`config.mk`:
```
export PLATFORM = ihp-sg13g2
export DESIGN_NAME = mcu_spi_frame_rx
export DESIGN_NICKNAME = d
export VERILOG_FILES = /design/src/rtl/mcu_spi_frame_rx.sv
export SDC_FILE = /design/constraint.sdc
export NUM_CORES = 1
export LEC_CHECK = 0
export ABC_AREA = 1
export BUFFER_PORTS_ARGS = -buffer_cell sg13g2_buf_2
export CORE_ASPECT_RATIO = 1.25
export CORE_MARGIN = 18
export CORE_UTILIZATION = 61
export DETAILED_ROUTE_END_ITERATION = 6
export PLACE_DENSITY = 0.92
export REMOVE_ABC_BUFFERS = 1
export SYNTH_ARGS = -nofsm -noshare
export SYNTH_HDL_FRONTEND = slang
export SYNTH_SLANG_ARGS = --single-unit
```
`constraint.sdc`:
```
create_clock -name CLK -period 3.2 [get_ports CLK]
set_input_delay 0.64 -clock CLK [delete_from_list [all_inputs] [get_ports CLK]]
set_output_delay 0.64 -clock CLK [all_outputs]
set_load 0.02 [all_outputs]
```
`src/rtl/mcu_spi_frame_rx.sv`:
```
// SPI mode-0 slave frame receiver: synchronises SCK/MOSI/NSS into CLK, deserialises one
// FRAME_BITS frame per NSS assertion and shifts a preloaded response out on MISO.
// Optional build macro MCU_SPI_MISO_HIZ_EN: MISO floats outside frames for shared-bus use.
module mcu_spi_frame_rx #(
    parameter int FRAME_BITS = 64
) (
    input  logic                  CLK,
    input  logic                  RST_N,
    input  logic                  MCU_SPI_SCK,
    input  logic                  MCU_SPI_MOSI,
    input  logic                  MCU_SPI_NSS,
    output logic                  MCU_SPI_MISO,
    input  logic [FRAME_BITS-1:0] tx_data,
    input  logic                  tx_load,
    output logic [FRAME_BITS-1:0] rx_data,
    output logic                  rx_valid,
    output logic                  rx_error,
    output logic                  busy
);

    localparam int CW = $clog2(FRAME_BITS + 2);
    localparam logic [CW-1:0] CNT_FULL = CW'(FRAME_BITS);
    localparam logic [CW-1:0] CNT_SAT  = CW'(FRAME_BITS + 1);

    typedef enum logic [1:0] {IDLE, SHIFT, DONE} state_e;

    state_e state_q, state_d;

    // [0],[1] form the synchroniser, [2] is the edge-detect history
    logic [2:0] sck_q, mosi_q, nss_q;

    logic [FRAME_BITS-1:0] shadow_q, tx_sr_q, rx_sr_q, rx_data_q;
    logic [CW-1:0]         cnt_q;
    logic                  miso_q, rx_valid_q, rx_error_q;

    logic sck_rise, sck_fall, nss_fall, nss_rise;
    logic start, rx_shift, tx_shift, frame_end;
    logic [FRAME_BITS-1:0] tx_word;

    assign sck_rise = sck_q[1] & ~sck_q[2];
    assign sck_fall = ~sck_q[1] & sck_q[2];
    assign nss_fall = ~nss_q[1] & nss_q[2];
    assign nss_rise = nss_q[1] & ~nss_q[2];

    // A load in the same cycle as frame start goes straight into the TX shifter
    assign tx_word = tx_load ? tx_data : shadow_q;

    // NSS chain resets low so a frame needs NSS to be seen high before it can fall
    always_ff @(posedge CLK or negedge RST_N) begin
        if (!RST_N) begin
            sck_q  <= '0;
            mosi_q <= '0;
            nss_q  <= '0;
        end else begin
            sck_q  <= {sck_q[1:0], MCU_SPI_SCK};
            mosi_q <= {mosi_q[1:0], MCU_SPI_MOSI};
            nss_q  <= {nss_q[1:0], MCU_SPI_NSS};
        end
    end

    always_ff @(posedge CLK or negedge RST_N) begin
        if (!RST_N) state_q <= IDLE;
        else        state_q <= state_d;
    end

    always_comb begin
        state_d   = state_q;
        start     = 1'b0;
        rx_shift  = 1'b0;
        tx_shift  = 1'b0;
        frame_end = 1'b0;
        case (state_q)
            IDLE: begin
                if (nss_fall) begin
                    start   = 1'b1;
                    state_d = SHIFT;
                end
            end
            SHIFT: begin
                if (nss_rise) begin
                    state_d = DONE;
                end else begin
                    rx_shift = sck_rise;
                    tx_shift = sck_fall;
                end
            end
            DONE: begin
                frame_end = 1'b1;
                state_d   = IDLE;
            end
            default: state_d = IDLE;
        endcase
    end

    always_ff @(posedge CLK or negedge RST_N) begin
        if (!RST_N) begin
            shadow_q   <= '0;
            tx_sr_q    <= '0;
            rx_sr_q    <= '0;
            rx_data_q  <= '0;
            cnt_q      <= '0;
            miso_q     <= 1'b0;
            rx_valid_q <= 1'b0;
            rx_error_q <= 1'b0;
        end else begin
            rx_valid_q <= 1'b0;
            rx_error_q <= 1'b0;
            if (tx_load) shadow_q <= tx_data;
            if (start) begin
                tx_sr_q <= tx_word;
                miso_q  <= tx_word[FRAME_BITS-1];
                rx_sr_q <= '0;
                cnt_q   <= '0;
            end
            // History-stage MOSI lines up with the SCK sample taken just before the rise
            if (rx_shift) begin
                rx_sr_q <= {rx_sr_q[FRAME_BITS-2:0], mosi_q[2]};
                if (cnt_q != CNT_SAT) cnt_q <= cnt_q + 1'b1;
            end
            if (tx_shift) begin
                tx_sr_q <= tx_sr_q << 1;
                miso_q  <= tx_sr_q[FRAME_BITS-2];
            end
            if (frame_end) begin
                miso_q <= 1'b0;
                if (cnt_q == CNT_FULL) begin
                    rx_data_q  <= rx_sr_q;
                    rx_valid_q <= 1'b1;
                end else begin
                    rx_error_q <= 1'b1;
                end
            end
        end
    end

`ifdef MCU_SPI_MISO_HIZ_EN
    assign MCU_SPI_MISO = (state_q == SHIFT) ? miso_q : 1'bz;
`else
    assign MCU_SPI_MISO = miso_q;
`endif

    assign rx_data  = rx_data_q;
    assign rx_valid = rx_valid_q;
    assign rx_error = rx_error_q;
    assign busy     = (state_q == SHIFT);

endmodule

```
==> results of run 1 <==
## power groups by stage
stage | clock network (W) | registers [W] | logic (W)
after detailed placement | 0 | 0.00545 | 0.000578
after floorplan | 0 | 0.00540 | 0.000356
final | 0.00300 | 0.00543 | 0.000597
after global placement | 0 | 0.00544 | 0.000540
after CTS | 0.00302 | 0.00543 | 0.000593
after global routing | 0.00314 | 0.00546 | 0.000662
## worst paths after layout
check | startpoint | end | slack, ns | depth (start not counted)
worst max-delay path | state_q[0] | tx_sr_q[13] | 1.36 | 7
worst min-delay path | sck_q[0] | sck_q[1] | 0.19 | 0
worst max register to register | state_q[0] | tx_sr_q[13] | 1.36 | 7
worst min register to register | sck_q[0] | sck_q[1] | 0.19 | 0
max in group asynchronous | RST_N | shadow_q[34] | 1.74 | 5
min in group asynchronous | RST_N | tx_sr_q[22] | 0.57 | 1
## synth_stat cells
cell type  count  area [um2]
a22oi_1       63         683
buf_1          1        7.26
buf_16         1        45.4
buf_2         19         172
buf_4         10         145
buf_8         24         566
dfrbpq_1     276       13500
inv_1        140         762
inv_2          2        14.5
inv_4          2        21.8
mux2_1         5        90.7
mux2_2        60        1200
nand2_1      144        1050
nand2_2        2        21.8
nand3_1        7        63.5
nand3b_1       1        12.7
nand4_1        2        21.8
nor2_1         7        50.8
nor2_2         2        21.8
nor2b_1        2        18.1
nor3_1         2        18.1
nor3_2         1        16.3
nor4_1         2        21.8
nor4_2         1        21.8
o21ai_1      196        1780
## kinds of logic after synthesis
group           after synthesis  share of synthesized area, %
buf+inv                     199                          8.53
simple gates                173                          6.56
mux                          65                          6.33
flops                       276                          66.5
compound gates              259                          12.1
## state kept, by name (all words and copies together) (netlist names)
| signal | count |
|---|---|
| MCU_SPI_MISO | 1 |
| sck_q | 3 |
| cnt_q | 7 |
| mosi_q | 3 |
| nss_q | 3 |
| rx_sr_q | 64 |
| rx_data | 64 |
| rx_valid | 1 |
| state_q | 2 |
| shadow_q | 64 |
| rx_error | 1 |
| tx_sr_q | 63 |
## layer usage
metal	global-route usage (%)	routed length, um
Metal4	0.0818	1380
Metal3	15.0	15600
Metal5	0	2
Metal2	27.2	20100
## area by class of cell
class	instances	area (um2)
inverter	144	798
fill	1186	9030
clock inverter	1	10.9
clock buffer	49	2030
sequential	276	13500
timing repair buffer	257	2130
multi-input combinational	497	5090
## metrics by stage
stage / instances / total power [W] / area (um2) / setup slack (ns) / utilization (%)
floorplan: 917 / 0.00576 / 19400 / 0.441 / -
global placement: 1174 / 0.00599 / 21500 / 1.33 / 66.1
detailed placement: 1174 / 0.00603 / 21500 / 1.25 / 66.1
CTS: 1224 / 0.00904 / 23600 / 1.38 / 72.3
global route: 1224 / 0.00926 / 23600 / 1.18 / 72.3
finish: 1224 / 0.00903 / 23600 / 1.36 / 72.3
## cells in the final DEF (no fill, tap or decap), drive strengths merged
cell type / instances
nand3: 7
inv: 145
buf: 306
dfrbpq: 276
nor3: 3
nor2: 9
nor2b: 2
nand4: 2
o21ai: 196
a22oi: 63
nor4: 3
nand2: 146
mux2: 65
nand3b: 1
==> results by group, run 1 <==
CTS
  • Clock-pin transition on the worst setup and hold timing paths: about 0.020 ns
  • CTS tree: done
  • CTS max path bufs: 3
  • H-tree levels: 3
  • Clock latency at the later pin of the worst-skew pair: 0.30 ns
  • Post-CTS Setup Inserts: 0
  • Root Buffer: buf_8
  • Resize count post-CTS: 0
  • # hold bufs at CTS: 0
  • Num Clock Sinks: 276
  • TritonCTS buffer count: 44

Floorplan
  • Chip width: 199 um
  • Die ar.: 47900 um2
  • Core area: 32600 um2
  • Initial Util: 62.4%
  • Die Y: 240 um
  • Row count: 53
  • Top Ports: approximately 140
  • Num tapcells: 0

Cells and area
  • Share of layout cells above drive strength 1: 21.5%
  • Final Net Count: 1290
  • Layout area overhead: 15.9%
  • # diodes: 0

Worst setup path
  • Required time worst endpoint: 3.35 ns
  • Critical Path, Cell by Cell: nor4_2, buf_1, buf_1, buf_1, buf_1, a22oi_1, o21ai_1
  • Delay-heaviest family, CP: buffers and inverters
  • Crit path DAT: 1.99 ns
  • Critical path type: reg2reg
  • Critical Path Start Type: flip-flop
  • Most frequent CP cell: buf_1
  • Crit Path Max Fanout: 8
  • WP buf/inv: 4
  • CP Capture Type: flip-flop
  • CP max stage delay: 0.39 ns
  • Slowest cell on crit path: nor4_2

Pwr
  • Pwr per Cell Area: between 300 and 400 nW/um2
  • Combinational fraction of design power: 6.6%
  • P_leak: 777 nW
  • Psw: 0.00150 W
  • Sw frac: 16.6%
  • Reg power frac: approximately three fifths
  • VDD IR max: 3990 uV
  • Power Internal: between 0.007 and 0.008 W
  • Clock power share: 33.3%

Synthesis
  • Netlist Area Pre-Place: 20300 um2
  • Syn Inst Count: 972
  • Yosys cell types: 25
  • Synthesized flop and latch total: 276
  • Synthesized area per cell: 20.9 um2
  • Ys Warns: 1
  • Seq/Total Area, Yosys: 66.5%

Worst hold path
  • Tightest Hold Check Type: reg2reg

Timing
  • Pins over their fanout limit: 0
  • Final setup TNS: 0 ns
  • Fin crit period: ~1.8 ns
  • Final hold slack: 0.193 ns
  • Final setup viols: 0
  • Final Slew Violations: 0
  • Max Freq: 0.543 GHz
  • Fin crit share: 57.5%
  • Hold Vio Cnt, Final: 0
  • RSZ-0062 raised after global routing: no
  • Slew @ Worst Pin: 0.411 ns
  • Slew margin rel.: between 80% and 90%
  • Skew final: 0.00784 ns

Global route
  • Grt ovf: 0
  • Largest net degree at the start of global routing: 9
  • Tot GR Track Use: 10.3%
  • Antenna violations before repair: 0
  • Vias in the first global route: slightly above 8000
  • First-pass GRT wire length: 58.0 mm

Place
  • Detailed Place HPWL: 25.9 mm
  • IO buf count: 137
  • GPL Wtd Cong: 0.530

Routing
  • Routed WL: 37.0 mm
  • DR pass1 iterations: 5
  • Total number of vias: about 8000
  • Initial DRC count: 565
  • Avg WL per Cell: around 30 um
  • # DRC: 0
  • ANT nets after route: 0
  • Vias per std cell: 6.55

Job
  • Max cap viols: 0

Run status
  • Status: finished, final reports clean
(Power assumes the default switching activity.)
==> inputs of run 2 (changes only) <==
--- a/config.mk
+++ b/config.mk
@@ -5,13 +5,13 @@
 export SDC_FILE = /design/constraint.sdc
 export NUM_CORES = 1
 export LEC_CHECK = 0
-export ABC_AREA = 1
+export ABC_AREA = 0
 export BUFFER_PORTS_ARGS = -buffer_cell sg13g2_buf_2
 export CORE_ASPECT_RATIO = 1.25
 export CORE_MARGIN = 18
-export CORE_UTILIZATION = 61
+export CORE_UTILIZATION = 51
 export DETAILED_ROUTE_END_ITERATION = 6
-export PLACE_DENSITY = 0.92
+export PLACE_DENSITY = 0.82
 export REMOVE_ABC_BUFFERS = 1
 export SYNTH_ARGS = -nofsm -noshare
 export SYNTH_HDL_FRONTEND = slang
==> constraint.sdc (replaced) <==
create_clock -name CLK -period 1.6 [get_ports CLK]
set_input_delay 0.32 -clock CLK [delete_from_list [all_inputs] [get_ports CLK]]
set_output_delay 0.32 -clock CLK [all_outputs]
set_load 0.02 [all_outputs]
==> results by group, run 2 <==
Run status
  • Status: finished, final reports clean

Cells and area
  • Post-layout util: 62.1%
  • Share of layout cells above drive strength 1: between 10% and 20%
  • Final Net Count: 1250
  • Fillers: between 1500 and 2000
  • Design area: 24100 um2
  • Most frequent cells in the layout: dfrbpq_1 (276), buf_2 (158), mux2_1 (132)
  • Most common cell after layout, fill and taps aside: dfrbpq_1
  • Layout area overhead: 19.9%
  • # diodes: 0

Place
  • Place WS: 0.213 ns
  • Area after DPL: approximately 22000 um2
  • GPL Wtd Cong: 0.512
  • IO buf count: approximately 140
  • Detailed Place HPWL: 25.5 mm

Timing
  • Skew final: 0.00879 ns
  • Hold Vio Cnt, Final: 0
  • Final Slew Violations: 0
  • Fin crit share: 86.5%
  • RSZ-0062 raised after global routing: no
  • Max Freq: 0.723 GHz
  • Fin crit period: 1.38 ns
  • Slew @ Worst Pin: 0.255 ns
  • Slew margin rel.: between 80% and 90%
  • Pins over their fanout limit: 0
  • Final worst slack: 0.216 ns
  • Final setup viols: 0

Global route
  • Vias in the first global route: about 8000
  • Antenna violations before repair: 0
  • Largest net degree at the start of global routing: 9
  • Tot GR Track Use: 8.24%
  • Grt ovf: 0
  • First-pass GRT wire length: 53.7 mm

Worst setup path
  • Crit path DAT: 1.56 ns
  • Required time worst endpoint: 1.78 ns
  • Worst R2R Path Depth: 7
  • Crit Path Max Fanout: 8
  • Critical path type: reg2reg
  • CP Capture Type: flip-flop
  • Critical Path Start Type: flip-flop

Synthesis
  • Compound-cell area share of the yosys netlist: around a tenth
  • Synth area leaders: dfrbpq_1 (67%), mux2_1 (12%), o21ai_1 (5.9%)
  • Seq/Total Area, Yosys: between 60% and 70%
  • Top_reg_cell synth: dfrbpq_1
  • Synth area leader: dfrbpq_1
  • Synthesized flop and latch total: 276
  • Synth top cells by count: dfrbpq_1 (276), mux2_1 (132), o21ai_1 (131)
  • Simple-Gate Fraction of Synth Area: 4.96%
  • Synthesized area per cell: 22.3 um2
  • Mux cell area share after synthesis: 11.9%
  • Synth top area share: 67.2%
  • Largest family of logic cells by synthesized area: multiplexers
  • Syn Inst Count: 901
  • XOR/XNOR share of the synthesized area: less than 1%
  • Top-count cell post-synth: dfrbpq_1
  • Netlist Area Pre-Place: approximately 20000 um2
  • Yosys cell types: 27
  • Ys Warns: 1

Routing
  • Metal3 WL: roughly 15 mm
  • DRT Metal2 WL: about 18 mm
  • # DRC: 0
  • DR pass1 iterations: 4
  • Routed WL: about 34 mm
  • Total number of vias: roughly 7500
  • Avg WL per Cell: 28.8 um
  • ANT nets after route: 0
  • Vias per std cell: 6.32
  • Initial DRC count: 473
  • DR WL Metal4: 595 um
  • Top sig layer: Metal5

Floorplan
  • Row count: 58
  • Core area: 38800 um2
  • Chip width: between 200 and 250 um
  • Die Y: 258 um
  • Top Ports: 138
  • Num tapcells: 0
  • Die ar.: 55100 um2
  • Initial Util: 51.8%

CTS
  • # hold bufs at CTS: 0
  • Post-CTS Setup Inserts: 0
  • Resize count post-CTS: 0
  • Root Buffer: buf_8
  • Num Clock Sinks: 276
  • CTS max path bufs: 3
  • H-tree levels: 3
  • TritonCTS buffer count: 44
  • CTS tree: done
  • Clock latency at the later pin of the worst-skew pair: approximately 0.3 ns
  • Clock-pin transition on the worst setup and hold timing paths: about 0.03 ns

Pwr
  • Reg power frac: roughly three fifths
  • Clock power share: 34.2%
  • Pwr per Cell Area: 727 nW/um2
  • Power Internal: 0.0148 W
  • Psw: 0.00279 W
  • VDD IR max: 9260 uV
  • Combinational fraction of design power: under 10%
  • Sw frac: 15.9%
  • P_leak: 1120 nW

Worst hold path
  • Tightest Hold Check Type: in2reg
  • Hold path cells: 1

Job
  • Max cap viols: 0
[run 2: final timing paths]
check | from | end | slack (ns)
setup / recovery | cnt_q[1] | rx_data[23] | 0.22
hold / removal | MCU_SPI_MOSI | mosi_q[0] | 0.11
setup reg to reg | cnt_q[1] | rx_data[23] | 0.22
hold reg to reg | sck_q[0] | sck_q[1] | 0.19
max in group asynchronous | RST_N | tx_sr_q[51] | 0.78
min in group asynchronous | RST_N | rx_data[18] | 0.44
[run 2: cells by family after synthesis]
family	after synthesis
DFF	276
AOI/OAI and AO/OA	197
buffers and inverters	190
muxes	132
and+or+nand+nor	105
xor gates and xnor gates	1
[run 2: final cells by class]
| type | instances | area (um2) | share of cell area, % |
|---|---|---|---|
| clock buffers | 49 | 2030 | 8.40 |
| clock inverters | 1 | 10.9 | 0.0451 |
| inverters | 129 | 702 | 2.91 |
| multi-input cells | 435 | 5320 | 22.0 |
| flip-flops and latches | 276 | 13500 | 56.0 |
| repair buffers | 294 | 2550 | 10.6 |
[run 2: metal layers]
metal,global-route usage (%),vias to the layer above
Metal1,-,3883
Metal2,20.7,3483
Metal3,13.0,117
Metal4,0,2
Metal5,0,-
[run 2: per-stage QoR]
stage | setup TNS [ns] | hold WS [ns] | power (W) | std cells
2_1_floorplan | -359.54 | 0.184 | 0.0111 | 840
3_3_place_gp | 0 | 0.184 | 0.0115 | 1134
3_5_place_dp | 0 | 0.184 | 0.0116 | 1134
4_1_cts | 0 | 0.0819 | 0.0176 | 1184
5_1_grt | 0 | 0.0686 | 0.0180 | 1184
6_report | 0 | 0.109 | 0.0175 | 1184
[run 2: power by group through the flow]
stage          sequential [W]  clock (W)  combinational [W]
2_1_floorplan          0.0105          0           0.000562
3_3_place_gp           0.0106          0           0.000942
3_5_place_dp           0.0106          0           0.000982
4_1_cts                0.0105    0.00605            0.00100
5_1_grt                0.0106    0.00630            0.00112
6_report               0.0105    0.00601            0.00100
[run 2: critical path, stage by stage (launching register included)]
cell and delay (ns):
dfrbpq_1 0.23, nor4_2 0.15, nand3b_1 0.19, nor3_2 0.15
buf_8 0.13, buf_8 0.09, buf_2 0.14, mux2_1 0.18
==> inputs of run 3 (changes only) <==
--- a/config.mk
+++ b/config.mk
@@ -6,13 +6,15 @@
 export NUM_CORES = 1
 export LEC_CHECK = 0
 export ABC_AREA = 0
+export ABC_CLOCK_PERIOD_IN_PS = 1630
 export BUFFER_PORTS_ARGS = -buffer_cell sg13g2_buf_2
 export CORE_ASPECT_RATIO = 1.25
 export CORE_MARGIN = 18
-export CORE_UTILIZATION = 51
+export CORE_UTILIZATION = 61
 export DETAILED_ROUTE_END_ITERATION = 6
-export PLACE_DENSITY = 0.82
+export PLACE_DENSITY = 0.92
 export REMOVE_ABC_BUFFERS = 1
+export SLEW_MARGIN = 40
 export SYNTH_ARGS = -nofsm -noshare
 export SYNTH_HDL_FRONTEND = slang
 export SYNTH_SLANG_ARGS = --single-unit
==> constraint.sdc (replaced) <==
create_clock -name CLK -period 1.63 [get_ports CLK]
set_input_delay 0.326 -clock CLK [delete_from_list [all_inputs] [get_ports CLK]]
set_output_delay 0.326 -clock CLK [all_outputs]
set_load 0.02 [all_outputs]
==> results by group, run 3 (synthesis results as in run 2) <==
Global route
  • Tot GR Track Use: 9.91%
  • Grt ovf: 0
  • Vias in the first global route: 7892
  • Largest net degree at the start of global routing: 9
  • Antenna violations before repair: 0
  • First-pass GRT wire length: 55.7 mm

Timing
  • Hold Vio Cnt, Final: 0
  • Skew final: 0.00696 ns
  • Final Slew Violations: 0
  • Slew margin rel.: 90.6%
  • Slew @ Worst Pin: 0.235 ns
  • Fin crit share: 89.0%
  • Pins over their fanout limit: 0
  • Final setup viols: 0
  • Final setup TNS: 0 ns
  • Fin crit period: 1.45 ns
  • Max Freq: 0.689 GHz
  • RSZ-0062 raised after global routing: no

CTS
  • Clock-pin transition on the worst setup and hold timing paths: roughly 0.03 ns
  • Root Buffer: buf_8
  • CTS max path bufs: 3
  • # hold bufs at CTS: 0
  • Resize count post-CTS: 0
  • CTS tree: done
  • H-tree levels: 3
  • Num Clock Sinks: 276
  • TritonCTS buffer count: 44
  • Clock latency at the later pin of the worst-skew pair: 0.30 ns
  • Post-CTS Setup Inserts: 0

Worst setup path
  • CP Capture Type: flip-flop
  • CP max stage delay: 0.22 ns
  • WP buf/inv: 3
  • Crit Path Max Fanout: 8
  • CP Depth: 7
  • Delay-heaviest family, CP: simple AND/OR/NAND/NOR gates
  • Slowest cell on crit path: dfrbpq_1
  • Critical Path, Cell by Cell: nor4_2, nand3b_1, nor3_2, buf_8, buf_4, buf_2, mux2_1
  • Critical Path Start Type: flip-flop
  • Crit path DAT: 1.62 ns
  • Critical path type: reg2reg
  • Worst R2R Path Depth: 7
  • Required time worst endpoint: between 1.5 and 2 ns

Floorplan
  • Die ar.: around 47000 um2
  • Chip width: 198 um
  • Num tapcells: 0
  • Initial Util: 62.1%
  • Row count: 53
  • Core area: 32400 um2
  • Top Ports: 138
  • Die Y: 239 um

Cells and area
  • Layout Cells excl Fill: 1182
  • Final Net Count: 1248
  • # diodes: 0
  • Layout area overhead: 19.8%
  • Design area: roughly 24000 um2
  • Most frequent cells in the layout: dfrbpq_1 (276), buf_2 (164), mux2_1 (132)
  • Share of layout cells above drive strength 1: 19.2%
  • Most common cell after layout, fill and taps aside: dfrbpq_1

Worst hold path
  • Hold path cells: 1
  • Tightest Hold Check Type: in2reg

Routing
  • # DRC: 0
  • Metal3 WL: 14.6 mm
  • Vias per std cell: 6.41
  • Avg WL per Cell: 29.9 um
  • DR WL Metal4: 1.25 mm
  • Routed WL: between 30 and 40 mm
  • DR pass1 iterations: 4
  • ANT nets after route: 0
  • Initial DRC count: 542
  • DRT Metal2 WL: 19.4 mm
  • Total number of vias: 7574

Run status
  • Status: finished, final reports clean

Pwr
  • Pwr per Cell Area: roughly 720 nW/um2
  • P_leak: 750 nW
  • VDD IR max: about 9500 uV

Place
  • Cells after DPL: 1132
  • Detailed Place HPWL: 25.8 mm
  • IO buf count: 137
  • Area after DPL: 22100 um2
  • GPL Wtd Cong: between 0.5 and 0.6

Job
  • Max cap viols: 0
[run 3: path summary, 6_finish.rpt]
check	start	end	slack (ns)
max in group asynchronous	RST_N	shadow_q[52]	0.72
worst min-delay path	MCU_SPI_SCK	sck_q[0]	0.12
worst min register to register	mosi_q[0]	mosi_q[1]	0.19
worst max register to register	cnt_q[1]	rx_data[2]	0.18
min in group asynchronous	RST_N	rx_data[51]	0.43
worst max-delay path	cnt_q[1]	rx_data[2]	0.18
[run 3: area by class of cell]
class	count	area [um2]
clock buffers	49	2030
fillers	1092	8290
repair buffers	292	2540
inverters	129	702
clock inverters	1	10.9
multi-input cells	435	5320
flip-flops and latches	276	13500
[run 3: per-layer routing]
layer / part of all wire, % / GRT usage (%) / up-vias
Metal5: 0 / 0 / -
Metal2: 55 / 26.0 / 3484
Metal3: 41 / 14.3 / 218
Metal4: 3.5 / 0.551 / 0
Metal1: - / - / 3872
[run 3: metrics by stage]
stage | hold slack [ns] | power, W | utilization [%] | worst slack (ns)
after floorplan | 0.184 | 0.0109 | - | -3.12
after global routing | 0.0838 | 0.0177 | 74.4 | 0.0605
final | 0.123 | 0.0173 | 74.4 | 0.179
after detailed placement | 0.186 | 0.0114 | 68.1 | 0.199
after CTS | 0.0988 | 0.0173 | 74.4 | 0.189
after global placement | 0.186 | 0.0113 | 68.1 | 0.235
[run 3: power by group]
group          internal [W]  total, W  switching [W]
Clock               0.00396   0.00589        0.00192
Combinational      0.000430   0.00101       0.000581
Sequential           0.0101    0.0104       0.000254
Total                0.0145    0.0173        0.00276
